$ cat config.mk
export PLATFORM = asap7
export DESIGN_NAME = order_entry_ctrl
export DESIGN_NICKNAME = d
export VERILOG_FILES = /design/src/rtl/order_entry_ctrl.sv
export SDC_FILE = /design/constraint.sdc
export NUM_CORES = 1
export LEC_CHECK = 0
export BUFFER_PORTS_ARGS = -buffer_cell BUFx2_ASAP7_75t_R
export CAP_MARGIN = 15
export CORE_MARGIN = 2.5
export CORE_UTILIZATION = 45
export CORNER = BC
export DETAILED_ROUTE_END_ITERATION = 8
export SKIP_LAST_GASP = 1
export SYNTH_ARGS = -nofsm -noshare
export SYNTH_HDL_FRONTEND = slang
export SYNTH_SLANG_ARGS = --single-unit
export TNS_END_PERCENT = 30
$ cat constraint.sdc
# times in ps, capacitances in fF
create_clock -name clk -period 590 [get_ports clk]
set_input_delay 0 -clock clk [delete_from_list [all_inputs] [get_ports clk]]
set_output_delay 0 -clock clk [all_outputs]
set_load 5 [all_outputs]
$ cat src/rtl/order_entry_ctrl.sv
// Keypad order-entry controller: item code, quantity, price*qty accumulation, FINISH hold.
// Optional macro ORDER_BACKSPACE_EN enables the BACK key (0xD) in code/quantity entry.
module order_entry_ctrl #(
    parameter int unsigned MAX_QTY    = 99,
    parameter int unsigned MAX_TOTAL  = 131071,
    parameter int unsigned FIN_CYCLES = 1000
) (
    input  logic        clk,
    input  logic        rst_n,
    input  logic        key_valid,
    input  logic [3:0]  key_code,
    input  logic [9:0]  price_in,
    output logic [2:0]  mode,
    output logic [9:0]  cn_now,
    output logic [6:0]  qty_now,
    output logic [16:0] total_sum,
    output logic        busy
);

    localparam int unsigned FIN_W = (FIN_CYCLES > 1) ? $clog2(FIN_CYCLES) : 1;

    localparam logic [3:0] K_ENTER  = 4'hA;
    localparam logic [3:0] K_CLEAR  = 4'hB;
    localparam logic [3:0] K_FINISH = 4'hC;
`ifdef ORDER_BACKSPACE_EN
    localparam logic [3:0] K_BACK   = 4'hD;
`endif

    // Low three bits of each encoding are the mode output; S_ADD shows as qty entry.
    typedef enum logic [3:0] {
        S_IDLE  = 4'b0000,
        S_CODE  = 4'b0001,
        S_QTY   = 4'b0010,
        S_TOTAL = 4'b0011,
        S_FIN   = 4'b0100,
        S_ADD   = 4'b1010
    } state_t;

    state_t             r_state;
    logic [9:0]         r_cn;
    logic [6:0]         r_qty;
    logic [16:0]        r_total;
    logic [16:0]        r_prod;
    logic               r_busy;
    logic [FIN_W-1:0]   r_fin_cnt;

    logic               w_key;
    logic               w_is_digit;
    logic [13:0]        w_cn_next;
    logic               w_cn_ok;
    logic [10:0]        w_qty_next;
    logic               w_qty_ok;
    logic [16:0]        w_prod;
    logic [17:0]        w_sum;
    logic [16:0]        w_sum_sat;
`ifdef ORDER_BACKSPACE_EN
    logic [9:0]         w_cn_div;
    logic [6:0]         w_qty_div;
`endif

    always_comb begin
        w_key      = key_valid && !r_busy;
        w_is_digit = (key_code <= 4'd9);
        w_cn_next  = 14'(r_cn) * 14'd10 + 14'(key_code);
        w_cn_ok    = (w_cn_next <= 14'd1023);
        w_qty_next = 11'(r_qty) * 11'd10 + 11'(key_code);
        w_qty_ok   = (w_qty_next <= 11'(MAX_QTY));
        w_prod     = 17'(price_in) * 17'(r_qty);
        w_sum      = {1'b0, r_total} + {1'b0, r_prod};
        w_sum_sat  = (w_sum > 18'(MAX_TOTAL)) ? 17'(MAX_TOTAL) : w_sum[16:0];
`ifdef ORDER_BACKSPACE_EN
        w_cn_div   = r_cn / 10'd10;
        w_qty_div  = r_qty / 7'd10;
`endif
    end

    always_ff @(posedge clk or negedge rst_n) begin
        if (!rst_n) begin
            r_state   <= S_IDLE;
            r_cn      <= '0;
            r_qty     <= '0;
            r_total   <= '0;
            r_prod    <= '0;
            r_busy    <= 1'b0;
            r_fin_cnt <= '0;
        end else begin
            unique case (r_state)
                S_FIN: begin
                    // Timeout takes priority; keys are never looked at here.
                    if (r_fin_cnt == FIN_W'(FIN_CYCLES - 1)) begin
                        r_state   <= S_IDLE;
                        r_cn      <= '0;
                        r_qty     <= '0;
                        r_total   <= '0;
                        r_fin_cnt <= '0;
                    end else begin
                        r_fin_cnt <= r_fin_cnt + 1'b1;
                    end
                end
                S_ADD: begin
                    r_total <= w_sum_sat;
                    r_busy  <= 1'b0;
                    r_state <= S_TOTAL;
                end
                S_IDLE: begin
                    if (w_key) begin
                        if (w_is_digit) begin
                            r_cn    <= 10'(key_code);
                            r_state <= S_CODE;
                        end else if (key_code == K_ENTER || key_code == K_CLEAR ||
                                     key_code == K_FINISH) begin
                            r_state <= S_CODE;
                        end
                    end
                end
                S_CODE: begin
                    if (w_key) begin
                        if (w_is_digit) begin
                            if (w_cn_ok) r_cn <= w_cn_next[9:0];
                        end else if (key_code == K_ENTER) begin
                            if (r_cn != '0) begin
                                r_qty   <= '0;
                                r_state <= S_QTY;
                            end
                        end else if (key_code == K_CLEAR) begin
                            if (r_cn != '0)        r_cn    <= '0;
                            else if (r_total != '0) r_state <= S_TOTAL;
                            else                   r_state <= S_IDLE;
                        end else if (key_code == K_FINISH) begin
                            if (r_total != '0) begin
                                r_fin_cnt <= '0;
                                r_state   <= S_FIN;
                            end
`ifdef ORDER_BACKSPACE_EN
                        end else if (key_code == K_BACK) begin
                            r_cn <= w_cn_div;
`endif
                        end
                    end
                end
                S_QTY: begin
                    if (w_key) begin
                        if (w_is_digit) begin
                            if (w_qty_ok) r_qty <= w_qty_next[6:0];
                        end else if (key_code == K_ENTER) begin
                            if (r_qty != '0) begin
                                r_prod  <= w_prod;
                                r_busy  <= 1'b1;
                                r_state <= S_ADD;
                            end
                        end else if (key_code == K_CLEAR) begin
                            if (r_qty != '0) r_qty   <= '0;
                            else             r_state <= S_CODE;
`ifdef ORDER_BACKSPACE_EN
                        end else if (key_code == K_BACK) begin
                            r_qty <= w_qty_div;
`endif
                        end
                    end
                end
                S_TOTAL: begin
                    if (w_key) begin
                        if (w_is_digit) begin
                            r_cn    <= 10'(key_code);
                            r_qty   <= '0;
                            r_state <= S_CODE;
                        end else if (key_code == K_ENTER) begin
                            r_cn    <= '0;
                            r_qty   <= '0;
                            r_state <= S_CODE;
                        end else if (key_code == K_FINISH) begin
                            r_fin_cnt <= '0;
                            r_state   <= S_FIN;
                        end else if (key_code == K_CLEAR) begin
                            r_total <= '0;
                            r_state <= S_IDLE;
                        end
                    end
                end
                default: r_state <= S_IDLE;
            endcase
        end
    end

    assign mode      = r_state[2:0];
    assign cn_now    = r_cn;
    assign qty_now   = r_qty;
    assign total_sum = r_total;
    assign busy      = r_busy;

endmodule

$ cat asap7_excerpts/config.mk
# From asap7/config.mk (excerpt)
# The design's config.mk overrides what is set with ?=.
export DONT_USE_CELLS          = *x1p*_ASAP7* *xp*_ASAP7*
export DONT_USE_CELLS          += SDF* ICG*
export IO_PLACER_H             ?= M4
export IO_PLACER_V             ?= M5
export PLACE_DENSITY ?= 0.60
export MIN_ROUTING_LAYER       ?= M2
export MIN_CLK_ROUTING_LAYER   ?= M4
export MAX_ROUTING_LAYER       ?= M7
$ cat asap7_excerpts/tech.lef
# From asap7/lef/asap7_tech_1x_201209.lef (excerpt)
LAYER M1
  TYPE ROUTING ;
  DIRECTION VERTICAL ;
  PITCH 0.036 ;
  WIDTH 0.018 ;
END M1
LAYER M2
  TYPE ROUTING ;
  DIRECTION HORIZONTAL ;
  WIDTH 0.018 ;
  PITCH 0.045 0.036 ;
END M2
LAYER M3
  TYPE ROUTING ;
  DIRECTION VERTICAL ;
  PITCH 0.036 ;
  WIDTH 0.018 ;
END M3
LAYER M4
  TYPE ROUTING ;
  DIRECTION HORIZONTAL ;
  PITCH 0.048 ;
  WIDTH 0.024 ;
END M4
LAYER M5
  TYPE ROUTING ;
  DIRECTION VERTICAL ;
  PITCH 0.048 ;
  WIDTH 0.024 ;
END M5
LAYER M6
  TYPE ROUTING ;
  DIRECTION HORIZONTAL ;
  PITCH 0.064 ;
  WIDTH 0.032 ;
END M6
LAYER M7
  TYPE ROUTING ;
  DIRECTION VERTICAL ;
  PITCH 0.064 ;
  WIDTH 0.032 ;
  TYPE ROUTING ;
  DIRECTION VERTICAL ;
END M7
# From asap7/lef/asap7sc7p5t_28_R_1x_220121a.lef (excerpt)
SITE asap7sc7p5t
  CLASS CORE ;
  SIZE 0.054 BY 0.270 ;
END asap7sc7p5t
$ cat asap7_excerpts/setRC.tcl
# From asap7/setRC.tcl (excerpt)
# kohm/um and fF/um, for estimates until the routed wires are extracted.
set_layer_rc -layer M2 -resistance 4.62311E-02 -capacitance 1.84542E-01
set_layer_rc -layer M3 -resistance 3.63251E-02 -capacitance 1.53955E-01
set_layer_rc -layer M4 -resistance 2.03083E-02 -capacitance 1.89434E-01
set_layer_rc -layer M5 -resistance 1.93005E-02 -capacitance 1.71593E-01
set_layer_rc -layer M6 -resistance 1.18619E-02 -capacitance 1.76146E-01
set_layer_rc -layer M7 -resistance 1.25311E-02 -capacitance 1.47030E-01
set_wire_rc -signal -resistance 3.23151E-02 -capacitance 1.73323E-01
set_wire_rc -clock -resistance 5.13971E-02 -capacitance 1.44549E-01
$ cat asap7_excerpts/cells.lib
/* Excerpt of the cell library that the flow read, with its values unchanged. It holds, for a
   selection of cell families, the type with the most instances after synthesis (run 1). It also
   covers part of the worst setup path after layout (run 1). Delay tables are given for some arcs of
   that path, cut to the rows and columns near its slews and loads. Of an arc's conditions, only
   those that set its delay on the path are kept. All files have the units and conditions of the
   first. Other cells, attributes and tables are omitted. */
/* asap7/lib/NLDM/asap7sc7p5t_AO_RVT_FF_nldm_211120.lib.gz */
library (asap7sc7p5t_AO_RVT_FF_nldm_211120) {
  delay_model : table_lookup;
  capacitive_load_unit (1,ff);
  leakage_power_unit : "1pW";
  time_unit : "1ps";
  voltage_unit : "1V";
  nom_temperature : 0;
  nom_voltage : 0.77;
  operating_conditions (PVT_0P77V_0C) {
    process : 1;
    temperature : 0;
    voltage : 0.77;
  }
  cell (AO21x1_ASAP7_75t_R) {
    area : 0.08748;
    leakage_power () {
      value : 82.0151;
    }
    pin (Y) {
      direction : output;
      function : "(A1 * A2) + (B)";
      max_capacitance : 46.08;
    }
    pin (A1) {
      direction : input;
      capacitance : 0.620008;
    }
    pin (A2) {
      direction : input;
      capacitance : 0.634173;
    }
    pin (B) {
      direction : input;
      capacitance : 0.634463;
    }
  }
}
/* asap7/lib/NLDM/asap7sc7p5t_INVBUF_RVT_FF_nldm_220122.lib.gz */
library (asap7sc7p5t_INVBUF_RVT_FF_nldm_211120) {
  lu_table_template (delay_template_7x7_x1) {
    variable_1 : input_net_transition;
    variable_2 : total_output_net_capacitance;
  }
  cell (INVx1_ASAP7_75t_R) {
    area : 0.04374;
    leakage_power () {
      value : 32.6162;
    }
    pin (Y) {
      direction : output;
      function : "!A";
      max_capacitance : 46.08;
      timing () {
        related_pin : "A";
        timing_sense : negative_unate;
        timing_type : combinational;
        cell_fall (delay_template_7x7_x1) {
          index_1 ("10, 20, 40");
          index_2 ("1.44, 2.88");
          values ( \
            "7.93671, 11.3697", \
            "10.1602, 14.3589", \
            "13.0167, 18.6943" \
          );
        }
      }
    }
    pin (A) {
      direction : input;
      capacitance : 0.683716;
    }
  }
}
/* asap7/lib/NLDM/asap7sc7p5t_SIMPLE_RVT_FF_nldm_211120.lib.gz */
library (asap7sc7p5t_SIMPLE_RVT_FF_nldm_250407) {
  lu_table_template (delay_template_7x7) {
    variable_1 : input_net_transition;
    variable_2 : total_output_net_capacitance;
  }
  cell (AND2x2_ASAP7_75t_R) {
    area : 0.08748;
    cell_leakage_power : 91.3895;
    leakage_power () {
      value : 91.3895;
    }
    pin (Y) {
      direction : output;
      function : "(A * B)";
      max_capacitance : 92.16;
    }
    pin (A) {
      direction : input;
      capacitance : 0.565527;
    }
    pin (B) {
      direction : input;
      capacitance : 0.577011;
    }
  }
  cell (FAx1_ASAP7_75t_R) {
    area : 0.20412;
    pin (CON) {
      direction : output;
      function : "(!A * !B) + (!A * !CI) + (!B * !CI)";
      max_capacitance : 46.08;
      timing () {
        related_pin : "CI";
        timing_sense : negative_unate;
        timing_type : combinational;
        when : "(!A * B)";
        cell_rise (delay_template_7x7) {
          index_1 ("10, 20");
          index_2 ("0.72, 1.44, 2.88");
          values ( \
            "14.9002, 18.8075, 26.4331", \
            "17.9819, 21.8717, 29.5052" \
          );
        }
      }
    }
    pin (SN) {
      direction : output;
      function : "(A * B * !CI) + (A * !B * CI) + (!A * B * CI) + (!A * !B * !CI)";
      max_capacitance : 46.08;
    }
    pin (A) {
      direction : input;
      capacitance : 2.04328;
    }
    pin (B) {
      direction : input;
      capacitance : 2.24198;
    }
    pin (CI) {
      direction : input;
      capacitance : 1.65129;
    }
  }
  cell (OR4x1_ASAP7_75t_R) {
    area : 0.10206;
    pin (Y) {
      direction : output;
      function : "(A) + (B) + (C) + (D)";
      max_capacitance : 46.08;
      timing () {
        related_pin : "B";
        timing_sense : positive_unate;
        timing_type : combinational;
        cell_fall (delay_template_7x7) {
          index_1 ("5, 10, 20");
          index_2 ("0.72, 1.44, 2.88");
          values ( \
            "23.7375, 26.6206, 31.3224", \
            "24.6858, 27.5613, 32.2623", \
            "26.8262, 29.6945, 34.3977" \
          );
        }
      }
    }
    pin (A) {
      direction : input;
      capacitance : 0.65693;
    }
    pin (B) {
      direction : input;
      capacitance : 0.613645;
    }
    pin (C) {
      direction : input;
      capacitance : 0.612334;
    }
    pin (D) {
      direction : input;
      capacitance : 0.630443;
    }
  }
  cell (XOR2x2_ASAP7_75t_R) {
    area : 0.16038;
    pin (Y) {
      direction : output;
      function : "(A * !B) + (!A * B)";
      max_capacitance : 92.16;
      timing () {
        related_pin : "B";
        timing_sense : non_unate;
        timing_type : combinational;
        cell_rise (delay_template_7x7) {
          index_1 ("5, 10, 20, 40");
          index_2 ("1.44, 2.88");
          values ( \
            "23.7563, 26.3745", \
            "25.3921, 28.0178", \
            "28.3523, 30.9757", \
            "32.7811, 35.3928" \
          );
        }
      }
    }
    pin (A) {
      direction : input;
      capacitance : 0.995826;
    }
    pin (B) {
      direction : input;
      capacitance : 1.08174;
    }
  }
}
/* asap7/lib/NLDM/asap7sc7p5t_SEQ_RVT_FF_nldm_220123.lib */
library (asap7sc7p5t_SEQ_RVT_FF_nldm_220123) {
  lu_table_template (delay_template_7x7) {
    variable_1 : input_net_transition;
    variable_2 : total_output_net_capacitance;
  }
  cell (DFFASRHQNx1_ASAP7_75t_R) {
    area : 0.37908;
    pin (QN) {
      direction : output;
      function : "IQN";
      max_capacitance : 46.08;
      timing () {
        related_pin : "CLK";
        timing_sense : non_unate;
        timing_type : rising_edge;
        cell_fall (delay_template_7x7) {
          index_1 ("5, 10, 20");
          index_2 ("1.44, 2.88, 5.76, 11.52");
          values ( \
            "40.4407, 46.7566, 56.3899, 71.9257", \
            "41.9779, 48.2945, 57.9249, 73.4601", \
            "44.7739, 51.0991, 60.73, 76.2625" \
          );
        }
      }
    }
    pin (CLK) {
      direction : input;
      capacitance : 0.503152;
    }
    pin (D) {
      direction : input;
      capacitance : 0.623429;
    }
    pin (RESETN) {
      direction : input;
      capacitance : 0.802909;
    }
    pin (SETN) {
      direction : input;
      capacitance : 1.16446;
    }
    ff (IQN,IQNN) {
      clear : "!SETN";
      clocked_on : "CLK";
      next_state : "!D";
      preset : "!RESETN";
    }
  }
}
# [The excerpt's cells in the synthesized netlist (run 1)]
[synth_cell_usage] cell="INVx1" count=108 area_um2=4.724
[synth_cell_usage] cell="AND2x2" count=91 area_um2=7.961
[synth_cell_usage] cell="AO21x1" count=71 area_um2=6.211
[synth_cell_usage] cell="DFFASRHQNx1" count=66 area_um2=25.019
[synth_cell_usage] cell="FAx1" count=48 area_um2=9.798
[synth_cell_usage] cell="XOR2x2" count=38 area_um2=6.094
[synth_cell_usage] cell="OR4x1" count=16 area_um2=1.633
[synth_cell_usage] cell="other types (39)" count=474 area_um2=52.430
[synth_cell_usage] cell="all cells" count=912 area_um2=113.870

# [Cell delays on the worst setup path of the routed design (run 1)]
# With extracted wires. A load is pins plus wire; the timer also models wire resistance, so a delay can differ from the table's value at that load.
[layout_launch] path_type="reg-to-reg" launch_clk_at_ps=47.1
[layout_path_arcs] cell="DFFASRHQNx1" pins="CLK -> QN" edges="rise -> fall" wire_delay_in_ps=0.0 in_slew_ps=16.6 fanout=6 load_cap_fF=5.12 cell_delay_ps=57.5
[layout_path_arcs] cell="INVx1" pins="A -> Y" edges="fall -> rise" wire_delay_in_ps=0.3 in_slew_ps=39.3 fanout=6 load_cap_fF=5.80 cell_delay_ps=30.2
[layout_path_arcs] cell="BUFx6f" pins="A -> Y" edges="rise -> rise" wire_delay_in_ps=0.7 in_slew_ps=42.2 fanout=10 load_cap_fF=8.00 cell_delay_ps=21.7
[layout_path_arcs] cell="AND2x2" pins="A -> Y" edges="rise -> rise" wire_delay_in_ps=0.3 in_slew_ps=12.8 fanout=1 load_cap_fF=1.06 cell_delay_ps=15.4
[layout_path_arcs] cell="XNOR2x2" pins="B -> Y" edges="rise -> fall" wire_delay_in_ps=0.1 in_slew_ps=7.6 fanout=2 load_cap_fF=2.45 cell_delay_ps=26.9
[layout_path_arcs] cell="XOR2x2" pins="B -> Y" edges="fall -> rise" wire_delay_in_ps=0.1 in_slew_ps=11.3 fanout=1 load_cap_fF=2.17 cell_delay_ps=27.0
[layout_path_arcs] cell="FAx1" pins="A -> SN" edges="rise -> fall" wire_delay_in_ps=0.2 in_slew_ps=11.8 fanout=1 load_cap_fF=2.08 cell_delay_ps=45.6
[layout_path_arcs] cell="FAx1" pins="A -> CON" edges="fall -> rise" wire_delay_in_ps=0.1 in_slew_ps=45.0 fanout=2 load_cap_fF=2.92 cell_delay_ps=35.1
[layout_path_arcs] cell="FAx1" pins="CON -> SN" edges="rise -> fall" wire_delay_in_ps=0.0 in_slew_ps=51.2 fanout=1 load_cap_fF=2.35 cell_delay_ps=23.5
[layout_path_arcs] cell="FAx1" pins="B -> CON" edges="fall -> rise" wire_delay_in_ps=0.2 in_slew_ps=50.8 fanout=2 load_cap_fF=1.44 cell_delay_ps=31.4
[layout_path_arcs] cell="INVx1" pins="A -> Y" edges="rise -> fall" wire_delay_in_ps=0.1 in_slew_ps=39.1 fanout=1 load_cap_fF=1.69 cell_delay_ps=13.8
[layout_path_arcs] cell="FAx1" pins="CI -> CON" edges="fall -> rise" wire_delay_in_ps=0.1 in_slew_ps=17.5 fanout=2 load_cap_fF=2.25 cell_delay_ps=25.3
[layout_path_arcs] cell="MAJx2" pins="B -> Y" edges="rise -> rise" wire_delay_in_ps=0.2 in_slew_ps=43.5 fanout=3 load_cap_fF=2.22 cell_delay_ps=28.8
[layout_path_arcs] cell="OR3x1" pins="C -> Y" edges="rise -> rise" wire_delay_in_ps=0.2 in_slew_ps=13.3 fanout=1 load_cap_fF=0.61 cell_delay_ps=12.8
[layout_path_arcs] cell="AND5x1" pins="D -> Y" edges="rise -> rise" wire_delay_in_ps=0.0 in_slew_ps=7.3 fanout=3 load_cap_fF=3.79 cell_delay_ps=37.7
[layout_path_arcs] cell="AOI21x1" pins="B -> Y" edges="rise -> fall" wire_delay_in_ps=0.4 in_slew_ps=30.0 fanout=1 load_cap_fF=0.70 cell_delay_ps=9.2
[layout_path_arcs] cell="OR4x1" pins="B -> Y" edges="fall -> fall" wire_delay_in_ps=0.1 in_slew_ps=11.7 fanout=2 load_cap_fF=2.56 cell_delay_ps=31.4
[layout_path_arcs] cell="MAJx2" pins="B -> Y" edges="fall -> fall" wire_delay_in_ps=0.3 in_slew_ps=20.0 fanout=1 load_cap_fF=1.20 cell_delay_ps=24.5
[layout_path_arcs] cell="MAJx2" pins="C -> Y" edges="fall -> fall" wire_delay_in_ps=0.1 in_slew_ps=8.5 fanout=1 load_cap_fF=1.11 cell_delay_ps=19.8
[layout_path_arcs] cell="XNOR2x2" pins="A -> Y" edges="fall -> fall" wire_delay_in_ps=0.1 in_slew_ps=9.8 fanout=1 load_cap_fF=1.16 cell_delay_ps=19.8
[layout_path_arcs] cell="AOI21x1" pins="A2 -> Y" edges="fall -> rise" wire_delay_in_ps=0.1 in_slew_ps=7.8 fanout=1 load_cap_fF=0.66 cell_delay_ps=8.1
[layout_path_end] t_arrival_ps=596.2 t_required_ps=621.7 slack_ps=25.5

==> results of run 1 <==
## where the power goes
group          switching (uW)  internal, uW
registers                64.6           166
clock network            61.8          68.1
logic                     541           530
## per-layer routing
| metal | vias up | wire, um | track usage |
|---|---|---|---|
| M7 | - | 0 | 0 |
| M6 | 0 | 0 | 0 |
| M5 | 0 | 44 | 0.0119 |
| M4 | 42 | 195 | 0.0160 |
| M3 | 363 | 1060 | 0.120 |
| M2 | 4644 | 1030 | 0.169 |
| M1 | 3080 | - | - |
## how the worst min path moves through the flow
stage,cells after the start,end
finish,4,r_prod[3]
global route,4,r_prod[3]
CTS,4,r_prod[3]
detailed placement,4,busy
global placement,4,busy
floorplan,0,busy
## cells in the mapped netlist, types with 3 or more instances
cell type,n,area share
OR4x1,16,0.014
BUFx3,6,0.0046
INVx1,108,0.041
AOI22x1,5,0.0064
AO21x1,71,0.055
NAND2x1,43,0.033
AND3x1,36,0.028
AO22x2,4,0.0051
XNOR2x2,69,0.097
AND4x1,27,0.024
AOI211x1,3,0.0046
OA22x2,4,0.0051
OR3x1,33,0.025
OAI21x1,11,0.011
OA21x2,33,0.030
AO221x1,4,0.0051
AND2x2,91,0.070
MAJx2,22,0.025
AO21x2,5,0.0045
FAx1,48,0.086
BUFx2,42,0.027
XOR2x2,38,0.054
OA211x2,16,0.016
AO22x1,9,0.010
OR2x2,34,0.026
DFFASRHQNx1,66,0.22
AND5x1,4,0.0041
AOI21x1,13,0.013
NOR2x1,23,0.018
OR5x1,4,0.0041
## what timing repair did
item                                    4_1_cts  5_1_grt
endpoints found under the setup margin        0        1
hold buffers                                 16        0
resized for setup                             0        1
hold endpoints to repair                     12        0
## critical path: stages (launching register included)
cell and delay (ps):
DFFASRHQNx1 57, INVx1 30, BUFx6f 22, AND2x2 15, XNOR2x2 27, XOR2x2 27
FAx1 46, FAx1 59, FAx1 31, INVx1 14, FAx1 25, MAJx2 29
OR3x1 13, AND5x1 38, AOI21x1 9, OR4x1 31, MAJx2 24, MAJx2 20
XNOR2x2 20, AOI21x1 8
## sequential cells by signal, summed over array words and instances (netlist names)
register	count
r_prod	17
cn_now	10
r_fin_cnt	10
r_state	4
qty_now	7
busy	1
total_sum	17
## cell families after synthesis
| group | count (synthesis) | synth area share |
|---|---|---|
| simple gates | 314 | 0.250 |
| flops | 66 | 0.220 |
| compound gates | 190 | 0.186 |
| other cells | 1 | 0.000384 |
| fa+ha+maj | 70 | 0.111 |
| xor+xnor | 109 | 0.154 |
| buf+inv | 162 | 0.0786 |
## layout make-up
class | count | share of cell area
Sequential cell | 66 | 0.202
Multi-Input combinational cell | 683 | 0.646
Clock inverter | 1 | 0.000708
Tie cell | 66 | 0.0234
Inverter | 110 | 0.0393
Clock buffer | 14 | 0.0133
Timing Repair Buffer | 78 | 0.0474
Tap cell | 116 | 0.0274
## metrics by stage
step / cell area, um2 / cells
floorplan: 117 / 977
global placement: 121 / 1103
detailed placement: 121 / 1103
CTS: 124 / 1134
global route: 124 / 1134
finish: 124 / 1134
## cells in the final DEF (no fill, tap or decap), types with 7 or more instances in the layout
master / instances
BUFx3: 7
NOR2x1: 23
TIEHIx1: 66
MAJx2: 22
FAx1: 48
AO21x1: 71
OR2x2: 34
OA21x2: 33
AOI21x1: 13
OAI21x1: 11
AND3x1: 36
OA211x2: 16
AO22x1: 9
DFFASRHQNx1: 66
AND2x2: 91
NAND2x1: 43
XOR2x2: 38
OR4x1: 16
AND4x1: 27
BUFx4: 9
OR3x1: 33
XNOR2x2: 69
INVx1: 107
BUFx2: 72
==> flow_metrics.env, run 1 <==
export IMPL_status="finished, final reports clean"
export IMPL_layout_nets=1079
export IMPL_syn2layout_area_growth_pct=8.54
export IMPL_ant_nets=0
export IMPL_port_buffers=54
export IMPL_leakage_uw=0.0852
export IMPL_avgRoutedWirePerCell_um=2.05
export IMPL_grt_start_max_net_pins=67
export IMPL_preCtsSetupSlack_ps=10.5
export IMPL_ys_flop_type="DFFASRHQNx1"
export IMPL_grt_pass1_vias=7426
export IMPL_fin_hold_ws_ps=2.26
export IMPL_register_area_um2=25.0
export IMPL_n_antenna_cell=0
export IMPL_netlist_area_um2=114
export IMPL_cts_tree="done"
export IMPL_endpoint_kind="flip-flop"
export IMPL_setup_tns_ps=0
export IMPL_die_h_um=20.9
export IMPL_vias=8129
export IMPL_dp_hpwl_mm=1.82
export IMPL_period_minus_slack_ps=565
export IMPL_rsz0062_at_grt="no"
export IMPL_crit_end="r_prod[15]"
export IMPL_num_io_pins=55
export IMPL_cts_path_max_buffers=2
export IMPL_relSlewSlack=0.255
export IMPL_initialDrtViolationCount=193
export IMPL_cp_start_kind="flip-flop"
export IMPL_chipWidth_um=20.9
export IMPL_max_cap_viol_count=0
export IMPL_worstReg2RegStart="qty_now[4]"
export IMPL_ys_types=46
export IMPL_post_cts_setup_buffer_count=0
export IMPL_crit_path_max_fanout=10
export IMPL_worst_ep_arrival_time_ps=596
export IMPL_fin_skew_ps=3.94
export IMPL_remaining_drc_errors=0
export IMPL_power_uw=1430
export IMPL_coreArea_um2=248
export IMPL_dieArea_um2=437
export IMPL_synth_area_per_cell_um2=0.125
export IMPL_routed_wl_mm=2.33
export IMPL_rows=58
export IMPL_r2r_end="r_prod[15]"
export IMPL_timing_final_crit_share=0.957
export IMPL_multiInputGateArea_um2=79.9
export IMPL_gp_congestion=0.558
export IMPL_synthCells=912
export IMPL_timing_final_hold_violations=0
export IMPL_yosys_warnings=1
export IMPL_ff2ff_setup_slack_ps=25
export IMPL_slew_viol_final=0
export IMPL_irDropWorstVdd_uv=5030
export IMPL_ys_seq_area_frac=0.220
export IMPL_grtUsageTotal=0.0651
export IMPL_fmax_mhz=1770
export IMPL_numCtsBuffers=9
export IMPL_holdCritPathClass="primary input to flip-flop"
export IMPL_ys_ff_latch=66
export IMPL_gr_total_overflow=0
export IMPL_fin_util=0.499
export IMPL_worst_r2r_cell_count=19
export IMPL_powerDensity_nw_per_um2=11600
export IMPL_clockRootBuffer="BUFx4"
export IMPL_crit_start="qty_now[4]"
export IMPL_routed_via_density=7.17
export IMPL_h_tree_depth=3
export IMPL_dr_pass1_iters=4
export IMPL_fillerInstances=1419
export IMPL_setup_slack_ps=25.5
export IMPL_start_util=0.460
export IMPL_drive_gt1_frac=0.415
export IMPL_async_flop_share=1.00
export IMPL_numClockSinks=66
export IMPL_clock_latency_ps=48
export IMPL_hold_path_startpoint="price_in[1]"
export IMPL_grt_pass1_wl_mm=3.81
export IMPL_setup_viol=0
export IMPL_cts_clk_slew_worst_paths_ps=17
export IMPL_critPathRequiredTime_ps=622
export IMPL_crit_type="flip-flop to flip-flop"
export IMPL_worst_slew_pin_transition_ps=238
No activity file was read; power rests on OpenSTA's default activity.
==> run 2: changes to the inputs <==
- CORE_UTILIZATION: 45 -> 30
==> flow_metrics.env, run 2 (synthesis results as in run 1) <==
export IMPL_layout_nets=1081
export IMPL_remaining_drc_errors=0
export IMPL_post_cts_resized=0
export IMPL_worst_ep_arrival_time_ps=598
export IMPL_timing_final_hold_violations=1
export IMPL_dp_cells=1129
export IMPL_clock_latency_ps=49
export IMPL_pwr_share_comb=0.749
export IMPL_fillerInstances=1789
export IMPL_relSlewSlack=0.292
export IMPL_status="finished with violations"
export IMPL_chipWidth_um=24.5
export IMPL_rows=71
export IMPL_setup_tns_ps=0
export IMPL_slew_viol_final=0
export IMPL_dr_pass1_iters=4
export IMPL_routed_wl_mm=2.39
export IMPL_gr_total_overflow=0
export IMPL_worst_r2r_cell_count=18
export IMPL_routed_via_density=7.03
export IMPL_switching_share=0.475
export IMPL_die_h_um=24.5
export IMPL_syn2layout_area_growth_pct=9.45
export IMPL_avgRoutedWirePerCell_um=2.06
export IMPL_rsz0062_at_grt="no"
export IMPL_grt_pass1_wl_mm=3.85
export IMPL_period_minus_slack_ps=564
export IMPL_gp_congestion=0.559
export IMPL_worstReg2RegStart="qty_now[1]"
export IMPL_crit_type="flip-flop to flip-flop"
export IMPL_r2r_end="r_prod[15]"
export IMPL_grt_start_max_net_pins=67
export IMPL_dieArea_um2=599
export IMPL_critPathRequiredTime_ps=624
export IMPL_worst_slew_pin_transition_ps=226
export IMPL_clockRootBuffer="BUFx4"
export IMPL_p_seq_frac=0.161
export IMPL_grtUsageTotal=0.0487
export IMPL_crit_path_max_fanout=9
export IMPL_fin_cells=1163
export IMPL_fin_skew_ps=3.65
export IMPL_drive_gt1_frac=0.415
export IMPL_violations="negative hold slack"
export IMPL_power_internal_uw=751
export IMPL_port_buffers=54
export IMPL_setup_viol=0
export IMPL_p_sw_uw=679
export IMPL_timing_final_crit_share=0.956
export IMPL_power_uw=1430
export IMPL_powerDensity_nw_per_um2=11500
export IMPL_ff2ff_setup_slack_ps=26
export IMPL_leakage_uw=0.0852
export IMPL_endpoint_kind="flip-flop"
export IMPL_vias=8181
export IMPL_fmax_mhz=1770
export IMPL_numCtsBuffers=9
export IMPL_start_util=0.306
export IMPL_h_tree_depth=3
export IMPL_num_io_pins=55
export IMPL_initialDrtViolationCount=232
export IMPL_holdCritPathClass="primary input to asynchronous set/reset pin"
export IMPL_cts_path_max_buffers=2
export IMPL_layout_common_cells="INVx1 (108), AND2x2 (91), AO21x1 (71), BUFx2 (71), XNOR2x2 (69)"
export IMPL_dp_hpwl_mm=1.90
export IMPL_p_clk_frac=0.089
export IMPL_fin_hold_ws_ps=-2.46
export IMPL_n_antenna_cell=0
export IMPL_numClockSinks=66
export IMPL_cp_start_kind="flip-flop"
export IMPL_coreArea_um2=373
export IMPL_cts_tree="done"
export IMPL_final_common_cell="INVx1"
export IMPL_grt_pass1_vias=7453
export IMPL_crit_start="qty_now[1]"
export IMPL_max_cap_viol_count=0
export IMPL_irDropWorstVdd_uv=2460
export IMPL_cts_clk_slew_worst_paths_ps=19
export IMPL_ant_nets=0
==> run 2: cell count changes in the layout (fill, tap and decap cells not counted), sizes merged <==
cell and change:
INV +4, BUF -2, CKINVDC +1
==> run 2: final cells by class <==
type,instances,area (um2),area share
multi-input combinational,683,79.9,0.641
sequential,66,25.0,0.201
timing repair buffer,80,5.96,0.0478
inverter,110,4.84,0.0388
tap,142,4.14,0.0332
tie,66,2.89,0.0232
clock buffer,10,1.15,0.00924
clock inverter,6,0.773,0.00620
==> run 2: worst max path at each step <==
stage / end / slack, ps
floorplan: r_prod[15] / 13
global placement: r_prod[15] / 18
detailed placement: r_prod[15] / 13
CTS: r_prod[15] / 8
global route: r_prod[15] / 1
finish: r_prod[15] / 26
==> run 2: repair_timing <==
item / CTS / global route
hold buffers: 17 / 0
endpoints found under the setup margin: 0 / 1
hold endpoints to repair: 67 / 0
setup buffers: 0 / 1
==> run 2: stage by stage <==
stage | area (um2) | util | hold WS, ps | worst slack, ps
2_1_floorplan | 117 | - | -16.9 | 12.5
3_3_place_gp | 121 | 0.326 | 27.8 | 17.8
3_5_place_dp | 121 | 0.326 | 27.9 | 13.1
4_1_cts | 125 | 0.334 | 0.377 | 7.84
5_1_grt | 125 | 0.334 | 1.74 | 1.31
6_report | 125 | 0.334 | -2.46 | 25.9
==> run 2: critical path, cell delays in order, from the launching register on <==
cell and delay [ps]:
DFFASRHQNx1 53, INVx1 26, AND2x2 25, FAx1 42, XOR2x2 33, FAx1 46, FAx1 58, FAx1 31
INVx1 14, FAx1 25, MAJx2 29, OR3x1 13, AND5x1 38, AOI21x1 10, OR4x1 31, MAJx2 24
MAJx2 20, XNOR2x2 20, AOI21x1 8
==> run 2: power groups by stage <==
stage                     registers, uW  logic [uW]  clock network [uW]
after floorplan                     199        1010                   0
after global routing                234        1120                 136
after CTS                           230        1070                 131
after global placement              233        1070                   0
after detailed placement            234        1070                   0
final                               230        1070                 128
==> run 2: routing by layer <==
metal | GRT usage | up-vias | share of wire | wire [um]
M1 | - | 3085 | - | -
M2 | 0.122 | 4752 | 0.44 | 1040
M3 | 0.0906 | 306 | 0.46 | 1100
M4 | 0.0122 | 38 | 0.075 | 180
M5 | 0.0128 | 0 | 0.028 | 68
M6 | 0 | 0 | 0 | 0
M7 | 0 | - | 0 | 0
